--- src/rtl/adder_share_ctrl.sv ---
// Round-robin controller sharing one external combinational adder among REQ requesters.
// Each transaction: accept in IDLE, drive the adder in EXEC, hold the tagged result in RESP.
module adder_share_ctrl #(
  parameter int unsigned N    = 32,
  parameter int unsigned REQ  = 4,
  parameter int unsigned ID_W = 2
) (
  input  logic              clk,
  input  logic              rst_n,
  input  logic [REQ-1:0]    req_valid,
  output logic [REQ-1:0]    req_ready,
  input  logic [REQ*N-1:0]  req_a,
  input  logic [REQ*N-1:0]  req_b,
  input  logic [REQ-1:0]    req_cin,
  input  logic [REQ-1:0]    req_chain,
  output logic [N-1:0]      add_a,
  output logic [N-1:0]      add_b,
  output logic              add_cin,
  input  logic [N-1:0]      add_sum,
  input  logic              add_cout,
  output logic              rsp_valid,
  input  logic              rsp_ready,
  output logic [ID_W-1:0]   rsp_id,
  output logic [N-1:0]      rsp_sum,
  output logic              rsp_cout,
  output logic              rsp_of,
  output logic              busy
);

  typedef enum logic [1:0] {
    IDLE = 2'd0,
    EXEC = 2'd1,
    RESP = 2'd2
  } state_e;

  state_e            state_q;
  logic [ID_W-1:0]   rr_q;
  logic [ID_W-1:0]   id_q;
  logic [REQ-1:0]    carry_q;
  logic [N-1:0]      a_q;
  logic [N-1:0]      b_q;
  logic              cin_q;
  logic              busy_q;
  logic              rsp_valid_q;
  logic [ID_W-1:0]   rsp_id_q;
  logic [N-1:0]      rsp_sum_q;
  logic              rsp_cout_q;
  logic              rsp_of_q;

  logic              gnt_found;
  logic [ID_W-1:0]   gnt_idx;
  logic [ID_W-1:0]   rr_next;
  logic [N-1:0]      sel_a;
  logic [N-1:0]      sel_b;
  logic              sel_cin;
  logic              ovf;

  // Round-robin search: first pass covers [rr, REQ-1], second pass wraps to [0, rr-1].
  always_comb begin
    gnt_found = 1'b0;
    gnt_idx   = '0;
    for (int i = 0; i < int'(REQ); i++) begin
      if (!gnt_found && req_valid[i] && (ID_W'(i) >= rr_q)) begin
        gnt_found = 1'b1;
        gnt_idx   = ID_W'(i);
      end
    end
    for (int i = 0; i < int'(REQ); i++) begin
      if (!gnt_found && req_valid[i]) begin
        gnt_found = 1'b1;
        gnt_idx   = ID_W'(i);
      end
    end
  end

  // Operand and effective carry-in mux for the granted requester.
  always_comb begin
    sel_a   = '0;
    sel_b   = '0;
    sel_cin = 1'b0;
    for (int i = 0; i < int'(REQ); i++) begin
      if (gnt_idx == ID_W'(i)) begin
        sel_a   = req_a[i*N +: N];
        sel_b   = req_b[i*N +: N];
        sel_cin = req_chain[i] ? carry_q[i] : req_cin[i];
      end
    end
  end

  always_comb begin
    req_ready = '0;
    if ((state_q == IDLE) && gnt_found) begin
      req_ready = REQ'(1) << gnt_idx;
    end
  end

  assign rr_next = (gnt_idx == ID_W'(REQ - 1)) ? '0 : gnt_idx + ID_W'(1);
  assign ovf     = (a_q[N-1] == b_q[N-1]) && (add_sum[N-1] != a_q[N-1]);

  // Controller state, captured operands, per-requester carries and response registers.
  always_ff @(posedge clk or negedge rst_n) begin
    if (!rst_n) begin
      state_q     <= IDLE;
      rr_q        <= '0;
      id_q        <= '0;
      carry_q     <= '0;
      a_q         <= '0;
      b_q         <= '0;
      cin_q       <= 1'b0;
      busy_q      <= 1'b0;
      rsp_valid_q <= 1'b0;
      rsp_id_q    <= '0;
      rsp_sum_q   <= '0;
      rsp_cout_q  <= 1'b0;
      rsp_of_q    <= 1'b0;
    end else begin
      case (state_q)
        IDLE: begin
          if (gnt_found) begin
            a_q     <= sel_a;
            b_q     <= sel_b;
            cin_q   <= sel_cin;
            id_q    <= gnt_idx;
            rr_q    <= rr_next;
            busy_q  <= 1'b1;
            state_q <= EXEC;
          end
        end
        EXEC: begin
          rsp_sum_q   <= add_sum;
          rsp_cout_q  <= add_cout;
          rsp_of_q    <= ovf;
          rsp_id_q    <= id_q;
          rsp_valid_q <= 1'b1;
          for (int i = 0; i < int'(REQ); i++) begin
            if (id_q == ID_W'(i)) begin
              carry_q[i] <= add_cout;
            end
          end
          state_q <= RESP;
        end
        RESP: begin
          if (rsp_ready) begin
            rsp_valid_q <= 1'b0;
            busy_q      <= 1'b0;
            state_q     <= IDLE;
          end
        end
        default: begin
          state_q <= IDLE;
        end
      endcase
    end
  end

  // Adder inputs come straight from the capture registers, so they only move on accept.
  assign add_a     = a_q;
  assign add_b     = b_q;
  assign add_cin   = cin_q;
  assign rsp_valid = rsp_valid_q;
  assign rsp_id    = rsp_id_q;
  assign rsp_sum   = rsp_sum_q;
  assign rsp_cout  = rsp_cout_q;
  assign rsp_of    = rsp_of_q;
  assign busy      = busy_q;

endmodule
--- config.mk ---
export PLATFORM = ihp-sg13g2
export DESIGN_NAME = adder_share_ctrl
export DESIGN_NICKNAME = d
export VERILOG_FILES = /design/src/rtl/adder_share_ctrl.sv
export SDC_FILE = /design/constraint.sdc
export NUM_CORES = 1
export LEC_CHECK = 0
export BUFFER_PORTS_ARGS = -buffer_cell sg13g2_buf_2
export CAP_MARGIN = 20
export CORE_UTILIZATION = 47
export CTS_CLUSTER_DIAMETER = 150
export DETAILED_ROUTE_END_ITERATION = 10
export MAX_ROUTING_LAYER = Metal4
export PLACE_DENSITY = 0.87
export SLEW_MARGIN = 10
export SYNTH_ARGS = -nofsm -noshare
export SYNTH_HDL_FRONTEND = slang
export SYNTH_SLANG_ARGS = --single-unit
--- constraint.sdc ---
create_clock -name clk -period 2.5 [get_ports clk]
set_input_delay 0.75 -clock clk [delete_from_list [all_inputs] [get_ports clk]]
set_output_delay 0.75 -clock clk [all_outputs]
set_load 0.005 [all_outputs]
==> results of run 1 <==
-- worst max-delay path by stage --
stage / slack [ns] / cells after the start / endpoint / startpoint
after floorplan: 0.28 / 7 / req_ready[2] / req_valid[3]
after global placement: 0.20 / 9 / add_b[3] / req_valid[0]
after detailed placement: 0.06 / 9 / add_b[11] / req_valid[2]
after CTS: 0.17 / 5 / req_ready[3] / req_valid[2]
after global routing: 0.07 / 5 / req_ready[3] / req_valid[2]
final: 0.17 / 5 / req_ready[3] / req_valid[2]
-- power breakdown --
group | internal, uW | switching (uW)
combinational | 1550 | 1890
clock | 1910 | 762
sequential | 3720 | 405
total | 7180 | 3060
-- layer usage --
metal	track usage	vias to the layer above	routed length, um
Metal1	-	3568	-
Metal2	0.314	3374	18800
Metal3	0.200	278	16900
Metal4	0.00463	0	1850
Metal5	-	-	0
-- synthesized netlist by cell type (all sizes together) --
cell type,number
and2,2
dfrbpq,113
a21oi,74
mux2,42
nand3,2
o21ai,65
xnor2,1
a21o,3
a22oi,64
nor2b,10
a221oi,67
nor2,68
nor4,1
buf,64
nor3,6
nand2,5
or3,1
nand2b,8
inv,72
nand4,1
nand3b,2
-- metrics by stage --
step / setup WS, ns / instances / hold slack, ns / utilization
after global placement: 0.199 / 1119 / 0.276 / 0.602
after CTS: 0.168 / 1183 / 0.284 / 0.665
after global routing: 0.0682 / 1183 / 0.313 / 0.665
final: 0.170 / 1183 / 0.286 / 0.665
after detailed placement: 0.0600 / 1119 / 0.283 / 0.602
after floorplan: 0.281 / 671 / 0.270 / -
-- state kept, by name, indices dropped and copies added, names as in the netlist --
register   count
id_q           2
rsp_sum       32
carry_q        4
rsp_cout       1
add_b         32
rr_q           2
rsp_id         2
busy           1
rsp_valid      1
rsp_of         1
add_a         32
add_cin        1
state_q        2
-- placed cells by master, fill, tap and decap left out, types with 6 or more instances in the layout --
| master | instances |
|---|---|
| nand2b_1 | 7 |
| buf_1 | 96 |
| a21oi_1 | 19 |
| buf_16 | 16 |
| nor2b_1 | 10 |
| o21ai_1 | 65 |
| inv_1 | 86 |
| mux2_1 | 42 |
| buf_2 | 414 |
| nor2_1 | 66 |
| a221oi_1 | 67 |
| a22oi_1 | 64 |
| buf_8 | 33 |
| a21oi_2 | 55 |
| nor3_1 | 6 |
| dfrbpq_1 | 113 |
-- worst register-to-register path: cells and delay by family (launching register included) --
kind / cells / stage delay (ns)
buffers and inverters: 4 / 0.95
AO/OA/AOI/OAI: 4 / 0.45
flip-flops: 1 / 0.19
AND/OR/NAND/NOR: 1 / 0.12
-- logic make-up after synthesis --
group / Yosys count / synth area share
flip-flops: 113 / 0.457
multiplexers: 42 / 0.0628
XOR/XNOR: 1 / 0.00120
AO/OA/AOI/OAI: 273 / 0.269
AND/OR/NAND/NOR: 106 / 0.0717
buffers and inverters: 136 / 0.138
-- final cells by class --
cell class,instances,area [sq um],area share
multi-input combinational,422,4910,0.290
inverter,72,397,0.0235
clock buffer,49,1500,0.0889
sequential,113,5540,0.327
clock inverter,15,81.6,0.00483
timing repair buffer,512,4480,0.265
==> results.ini, run 1 <==
[place]
place.gp.congestion=0.804
placed_area_sq_mm=0.0153
hpwl_mm=30.4
port-buffer-count=410

[timing]
rsz0062_at_grt=no
slew_headroom=0.868
fin_worst_skew_ns=0.00675
hold_violations=0
fmax_mhz=429
worst_pin_slew_ns=0.332
drv_fanout=1
finalSetupViolations=0
period_share=0.932
fin_crit_ns=2.33
setup_tns_ns=0
drv_slew=0

[cells_and_area]
nFillCells=1218
final_net_count=1474
drive_gt1_frac=0.445
num_antenna_cells=0
synthToLayoutAreaGrowth_pct=39.5
final_area_sq_mm=0.0169

[power_and_ir_drop]
powerDensity_mw_per_mm2=606
total_power_uw=10200
leakage_uw=0.684
vdd_drop_max_v=0.0117

[setup_path]
r2r_end=add_b[11]
r2r_cells=9
reg2reg_slack_ns=0.65
critPathArrivalTime_ns=1.58
rr_startpoint=rr_q[1]
slowest_stage=nor3_1
crit_buf_inv=2
required_ns=1.75
path_class=primary input to primary output
cpMostUsedCell=buf_2
endpoint_kind=primary output
crit_fanout=7
startpoint_type=primary input
path_cells=buf_2, nor4_2, nand2b_1, nor3_1, buf_2
path_delay_family=simple AND/OR/NAND/NOR gates
cpPeakStageDelay_ns=0.27

[clock_network]
cts_buffers=49
tritoncts=built
cts.sinks=113
cts_setup_buffers=0
hold_buffers=0
clkTransAtPathRegs_ns=0.02
root_buffer=buf_8
clock_latency_ns=0.36
htree_levels=5
clk_path_buf_depth=3
cts-resized-gates=0

[job]
max_cap_viol_count=0

[die]
die-width_um=196
die_height_um=196
core_sq_mm=0.0255
rows=42
die_area_sq_mm=0.0383
initial_core_util=0.476
n_tap_cell=0
io_pins=411

[drt]
drc_errors=0
ant_nets=0
vias=7220
routed_wl_mm=37.6
routed_via_density=6.10
drtIter0Drc=492
dr.pass1.iters=4
wl_per_cell_um=31.7

[worst_hold_path]
hold_depth=2
hp-class=register to register
hold-path-endpoint=rsp_of
min-delay-start=rsp_of

[logic_synthesis]
synthesis.area_sq_mm=0.0121
syn_inst=671
seq_area_frac_synth=0.457
synth.avg_cell_area_sq_um=18.1
synth_area_leaders=dfrbpq_1 46%, a221oi_1 8.0%, a21oi_2 6.6%, mux2_1 6.3%, a22oi_1 5.7%
synth_top_area_share=0.457
yosysWarnings=1
synth_area_leader_cell=dfrbpq_1
synth_seq_cells=113
synth_cell_types=30
synth_nets=975

[outcome]
violations=fanout limit
outcome=finished with violations

[grt]
grt_pass1_wl_mm=55.1
gr-total-overflow=0
grt_pass1_vias=7381
antenna_found_initial=0
grt_max_degree=17
grt_use_total=0.175

Note: power is estimated with default switching activity, not from simulation.
==> inputs of run 2 (changes only) <==
==> constraint.sdc (replaced) <==
create_clock -name clk -period 2.5 [get_ports clk]
set_input_delay 0.75 -clock clk [delete_from_list [all_inputs] [get_ports clk]]
set_output_delay 0.75 -clock clk [all_outputs]
set_load 0.1 [all_outputs]
==> results.ini, run 2 (same netlist as run 1, synthesis figures left out) <==
[cells_and_area]
drive_gt1_frac=0.452  ; +0.00769
seq_area_sq_mm=0.00554  ; unchanged
layout.cells.most_common_list=417 x buf_2, 113 x dfrbpq_1, 91 x buf_1
multiInputGateArea_sq_mm=0.00493  ; +0.37%
post_layout_nonfiller_instances=1185  ; +0.17%
synthToLayoutAreaGrowth_pct=41.0
final_common_cell=buf_2
num_antenna_cells=0  ; unchanged
nFillCells=1223  ; +0.41%
final_net_count=1476  ; +0.14%
utilization=0.672  ; +0.00748

[die]
die_height_um=196  ; unchanged
io_pins=411  ; unchanged
initial_core_util=0.476  ; unchanged
n_tap_cell=0  ; unchanged
core_sq_mm=0.0255  ; unchanged
rows=42  ; unchanged
die_area_sq_mm=0.0383  ; unchanged
die-width_um=196  ; unchanged

[drt]
wl_metal2_mm=20.3  ; +7.9%
drc_errors=0  ; unchanged
routed_wl_mm=38.9  ; +3.7%
drtIter0Drc=487  ; -1.0%
routed-wl-metal4_mm=1.67  ; -9.5%
wl_per_cell_um=32.9  ; +3.5%
route.metal3.wl_mm=17.0  ; +0.48%
routed_via_density=6.05  ; -0.92%
vias=7166  ; -0.75%
dr.pass1.iters=4  ; unchanged
ant_nets=0  ; unchanged

[clock_network]
clkTransAtPathRegs_ns=0.02  ; about the same
cts_buffers=49  ; unchanged
clock_latency_ns=0.37  ; about the same
tritoncts=built
hold_buffers=0  ; unchanged
root_buffer=buf_8
clk_path_buf_depth=3  ; unchanged
cts_setup_buffers=0  ; unchanged
cts.sinks=113  ; unchanged
htree_levels=5  ; unchanged
cts-resized-gates=0  ; unchanged

[outcome]
outcome=finished with violations
violations=fanout limit

[grt]
grt_use_total=0.183  ; +0.00768
antenna_found_initial=0  ; unchanged
grt_pass1_vias=7428  ; +0.64%
grt_max_degree=17  ; unchanged
gr-total-overflow=0  ; unchanged
grt_pass1_wl_mm=57.1  ; +3.8%

[job]
max_cap_viol_count=0  ; unchanged

[timing]
drv_fanout=1  ; unchanged
hold_violations=0  ; unchanged
rsz0062_at_grt=no
worst_pin_slew_ns=0.286  ; -0.0460 ns
period_share=0.907  ; -0.0246
drv_slew=0  ; unchanged
setup_tns_ns=0  ; unchanged
slew_headroom=0.886  ; +0.0184
fin_worst_skew_ns=0.0109  ; +0.00416 ns
fin_crit_ns=2.27  ; -0.0615 ns
fin_ws_ns=0.232  ; +0.0615 ns
fmax_mhz=441  ; +2.7%
finalSetupViolations=0  ; unchanged

[power_and_ir_drop]
power_frac_seq=0.315  ; -0.088
vdd_drop_max_v=0.00773  ; -34%
p_sw_uw=5910  ; +93%
pwr-share-clk=0.203  ; -0.058
leakage_uw=0.675  ; -1.4%
p_comb_frac=0.482  ; +0.146
total_power_uw=13200  ; +29%
powerDensity_mw_per_mm2=771  ; +27%
p_int_uw=7280  ; +1.3%
swShare=0.448  ; +0.149

[setup_path]
startpoint_type=primary input
path_cells=buf_2, nor4_2, nand2b_1, nor3_2, buf_16
required_ns=1.75  ; about the same
crit_fanout=7  ; unchanged
critPathArrivalTime_ns=1.52  ; -0.06 ns
cpPeakStageDelay_ns=0.27  ; about the same
slowest_stage=nor3_2
endpoint_kind=primary output
path_class=primary input to primary output

[place]
place.gp.congestion=0.814  ; +1.3%
port-buffer-count=410  ; unchanged
pre_cts_slack_ns=0.0966  ; +0.0366 ns
place_inst=1121  ; +0.18%
hpwl_mm=31.2  ; +2.4%

[worst_hold_path]
hp-class=register to register

==> run 2: cell count changes in the layout (fill, tap and decap cells not counted), moves of 2 or more <==
| cell | change |
|---|---|
| nor3_2 | +2 |
| buf_1 | -5 |
| nor3_1 | -2 |
| buf_16 | +4 |
| buf_2 | +3 |
==> run 2: per-layer routing <==
layer	global-route usage	up-vias	share of wire
Metal2	0.339	3332	0.52
Metal4	0.00174	0	0.043
Metal5	-	-	0
Metal1	-	3558	-
Metal3	0.202	276	0.44
==> run 2: power groups by stage <==
| stage | clock network [uW] | logic, uW | registers, uW |
|---|---|---|---|
| floorplan | 0 | 2480 | 6780 |
| global placement | 0 | 6230 | 4100 |
| detailed placement | 0 | 6310 | 4140 |
| CTS | 2680 | 6350 | 4150 |
| global route | 2780 | 6670 | 4230 |
| finish | 2670 | 6360 | 4150 |
==> run 2: cell type report <==
type	instances	share of cell area
flip-flops and latches	113	0.324
multi-input cells	422	0.288
repair buffers	514	0.272
clock buffers	49	0.0879
inverters	72	0.0232
clock inverters	15	0.00477
==> run 2: critical path: cells and delay by family <==
family / cells / cell delay (ns)
buffers and inverters: 2 / 0.26
AND/OR/NAND/NOR: 3 / 0.51
==> run 2: final timing paths <==
| check | from | to | slack [ns] | depth (start not counted) |
|---|---|---|---|---|
| worst min-delay path | rsp_of | rsp_of | 0.29 | 2 |
| max in group asynchronous | rst_n | rsp_sum[29] | 1.22 | 4 |
| min in group asynchronous | rst_n | rsp_sum[14] | 0.64 | 1 |
| worst max-delay path | req_valid[2] | req_ready[3] | 0.23 | 5 |
| worst min register to register | rsp_of | rsp_of | 0.29 | 2 |
| worst max register to register | rr_q[0] | add_b[27] | 0.68 | 9 |
==> run 2: stage by stage <==
stage                     area, sq um  hold slack [ns]
after floorplan                 12100            0.299
after global placement          15500            0.279
after detailed placement        15500            0.285
after CTS                       17100            0.292
after global routing            17100            0.318
final                           17100            0.292
==> inputs of run 3 (changes only) <==
==> constraint.sdc (replaced) <==
create_clock -name clk -period 2.5 [get_ports clk]
set_input_delay 0.5 -clock clk [delete_from_list [all_inputs] [get_ports clk]]
set_output_delay 0.5 -clock clk [all_outputs]
set_load 0.1 [all_outputs]
==> results.ini, run 3 (same netlist as run 1, synthesis figures left out) <==
[outcome]
outcome=finished with violations
violations=fanout limit

[cells_and_area]
utilization=0.666  ; -0.00584
num_antenna_cells=0  ; unchanged
multiInputGateArea_sq_mm=0.00491  ; -0.37%
seq_area_sq_mm=0.00554  ; unchanged
final_common_cell=buf_2
drive_gt1_frac=0.449  ; -0.00300
final_net_count=1475  ; -0.068%
synthToLayoutAreaGrowth_pct=39.8
nFillCells=1213  ; -0.82%
layout.cells.most_common_list=419 x buf_2, 113 x dfrbpq_1, 91 x buf_1

[die]
die-width_um=196  ; unchanged
core_sq_mm=0.0255  ; unchanged
die_height_um=196  ; unchanged
rows=42  ; unchanged
initial_core_util=0.476  ; unchanged
n_tap_cell=0  ; unchanged
io_pins=411  ; unchanged
die_area_sq_mm=0.0383  ; unchanged

[drt]
routed_via_density=6.07  ; +0.42%
drtIter0Drc=619  ; +27%
vias=7190  ; +0.33%
routed_wl_mm=38.2  ; -1.9%
dr.pass1.iters=5  ; +1
wl_per_cell_um=32.3  ; -1.8%
drc_errors=0  ; unchanged
ant_nets=0  ; unchanged

[setup_path]
r2r_cells=9  ; unchanged
slowest_stage=buf_2
worst-path-stages=5  ; unchanged
required_ns=2.00  ; +0.25 ns
endpoint_kind=primary output
critPathArrivalTime_ns=1.52  ; about the same
path_class=register to primary output
crit_fanout=6  ; -1
crit_buf_inv=2  ; unchanged
path_cells=buf_1, nand2b_1, a21oi_1, nor3_1, buf_2
path_delay_family=buffers and inverters
startpoint_type=register
cpPeakStageDelay_ns=0.31  ; +0.04 ns

[clock_network]
clock_latency_ns=0.37  ; about the same
tritoncts=built
cts_buffers=49  ; unchanged
htree_levels=5  ; unchanged
cts-resized-gates=0  ; unchanged
cts_setup_buffers=0  ; unchanged
clkTransAtPathRegs_ns=0.02  ; about the same
clk_path_buf_depth=3  ; unchanged
cts.sinks=113  ; unchanged
hold_buffers=0  ; unchanged
root_buffer=buf_8

[worst_hold_path]
hp-class=register to register
hold_depth=2  ; unchanged

[job]
max_cap_viol_count=0  ; unchanged

[grt]
grt_pass1_vias=7374  ; -0.73%
grt_max_degree=17  ; unchanged
gr-total-overflow=0  ; unchanged
grt_pass1_wl_mm=56.7  ; -0.81%
antenna_found_initial=0  ; unchanged
grt_use_total=0.180  ; -0.00256

[timing]
fmax_mhz=494  ; +12%
fin_crit_ns=2.02  ; -0.244 ns
finalSetupViolations=0  ; unchanged
slew_headroom=0.843  ; -0.0431
hold_violations=0  ; unchanged
worst_pin_slew_ns=0.394  ; +0.108 ns
drv_slew=0  ; unchanged
rsz0062_at_grt=no
drv_fanout=1  ; unchanged
fin_worst_skew_ns=0.0106  ; -0.000274 ns
setup_tns_ns=0  ; unchanged
period_share=0.810  ; -0.0977

[place]
hpwl_mm=30.9  ; -0.87%
place.gp.congestion=0.792  ; -2.8%
port-buffer-count=410  ; unchanged

[power_and_ir_drop]
powerDensity_mw_per_mm2=774  ; +0.35%
vdd_drop_max_v=0.0112  ; +45%
leakage_uw=0.682  ; +1.1%

==> run 3: path summary, 6_finish.rpt <==
check	endpoint	slack, ns	start
max	req_ready[3]	0.48	rr_q[1]
min	rsp_of	0.29	rsp_of
max reg2reg	add_b[3]	0.73	rr_q[1]
min reg2reg	rsp_of	0.29	rsp_of
max in group asynchronous	add_b[6]	1.43	rst_n
min in group asynchronous	rsp_valid	0.39	rst_n
==> run 3: layout make-up <==
type | count | area share
clock buffers | 49 | 0.0887
clock inverters | 15 | 0.00482
inverters | 72 | 0.0234
multi-input cells | 422 | 0.290
flip-flops and latches | 113 | 0.326
repair buffers | 513 | 0.267
==> run 3: report_power, final <==
group | internal (uW) | switching, uW
clock network | 1910 | 766
registers | 3720 | 426
logic | 1600 | 4690
total | 7230 | 5890
==> run 3: stage by stage <==
stage / hold slack [ns] / worst slack [ns] / cell area, sq um / instances / power (uW)
floorplan: 0.299 / 0.137 / 12100 / 671 / 9260
global placement: 0.277 / 0.518 / 15400 / 1120 / 10300
detailed placement: 0.291 / 0.423 / 15400 / 1120 / 10400
CTS: 0.288 / 0.463 / 17000 / 1184 / 13100
global route: 0.283 / 0.346 / 17000 / 1184 / 13600
finish: 0.295 / 0.476 / 17000 / 1184 / 13100
==> run 3: tightest hold or removal path: stages (launching register included) <==
cell and delay, ns:
dfrbpq_1 0.18, nand2_1 0.04, o21ai_1 0.04
==> run 3: layer usage <==
layer	vias to the layer above	share of wire	wire length, um	GRT usage
Metal2	3385	0.52	19800	0.331
Metal3	241	0.44	16800	0.201
Metal1	3564	-	-	-
Metal4	0	0.042	1600	0.00301
Metal5	-	0	0	-
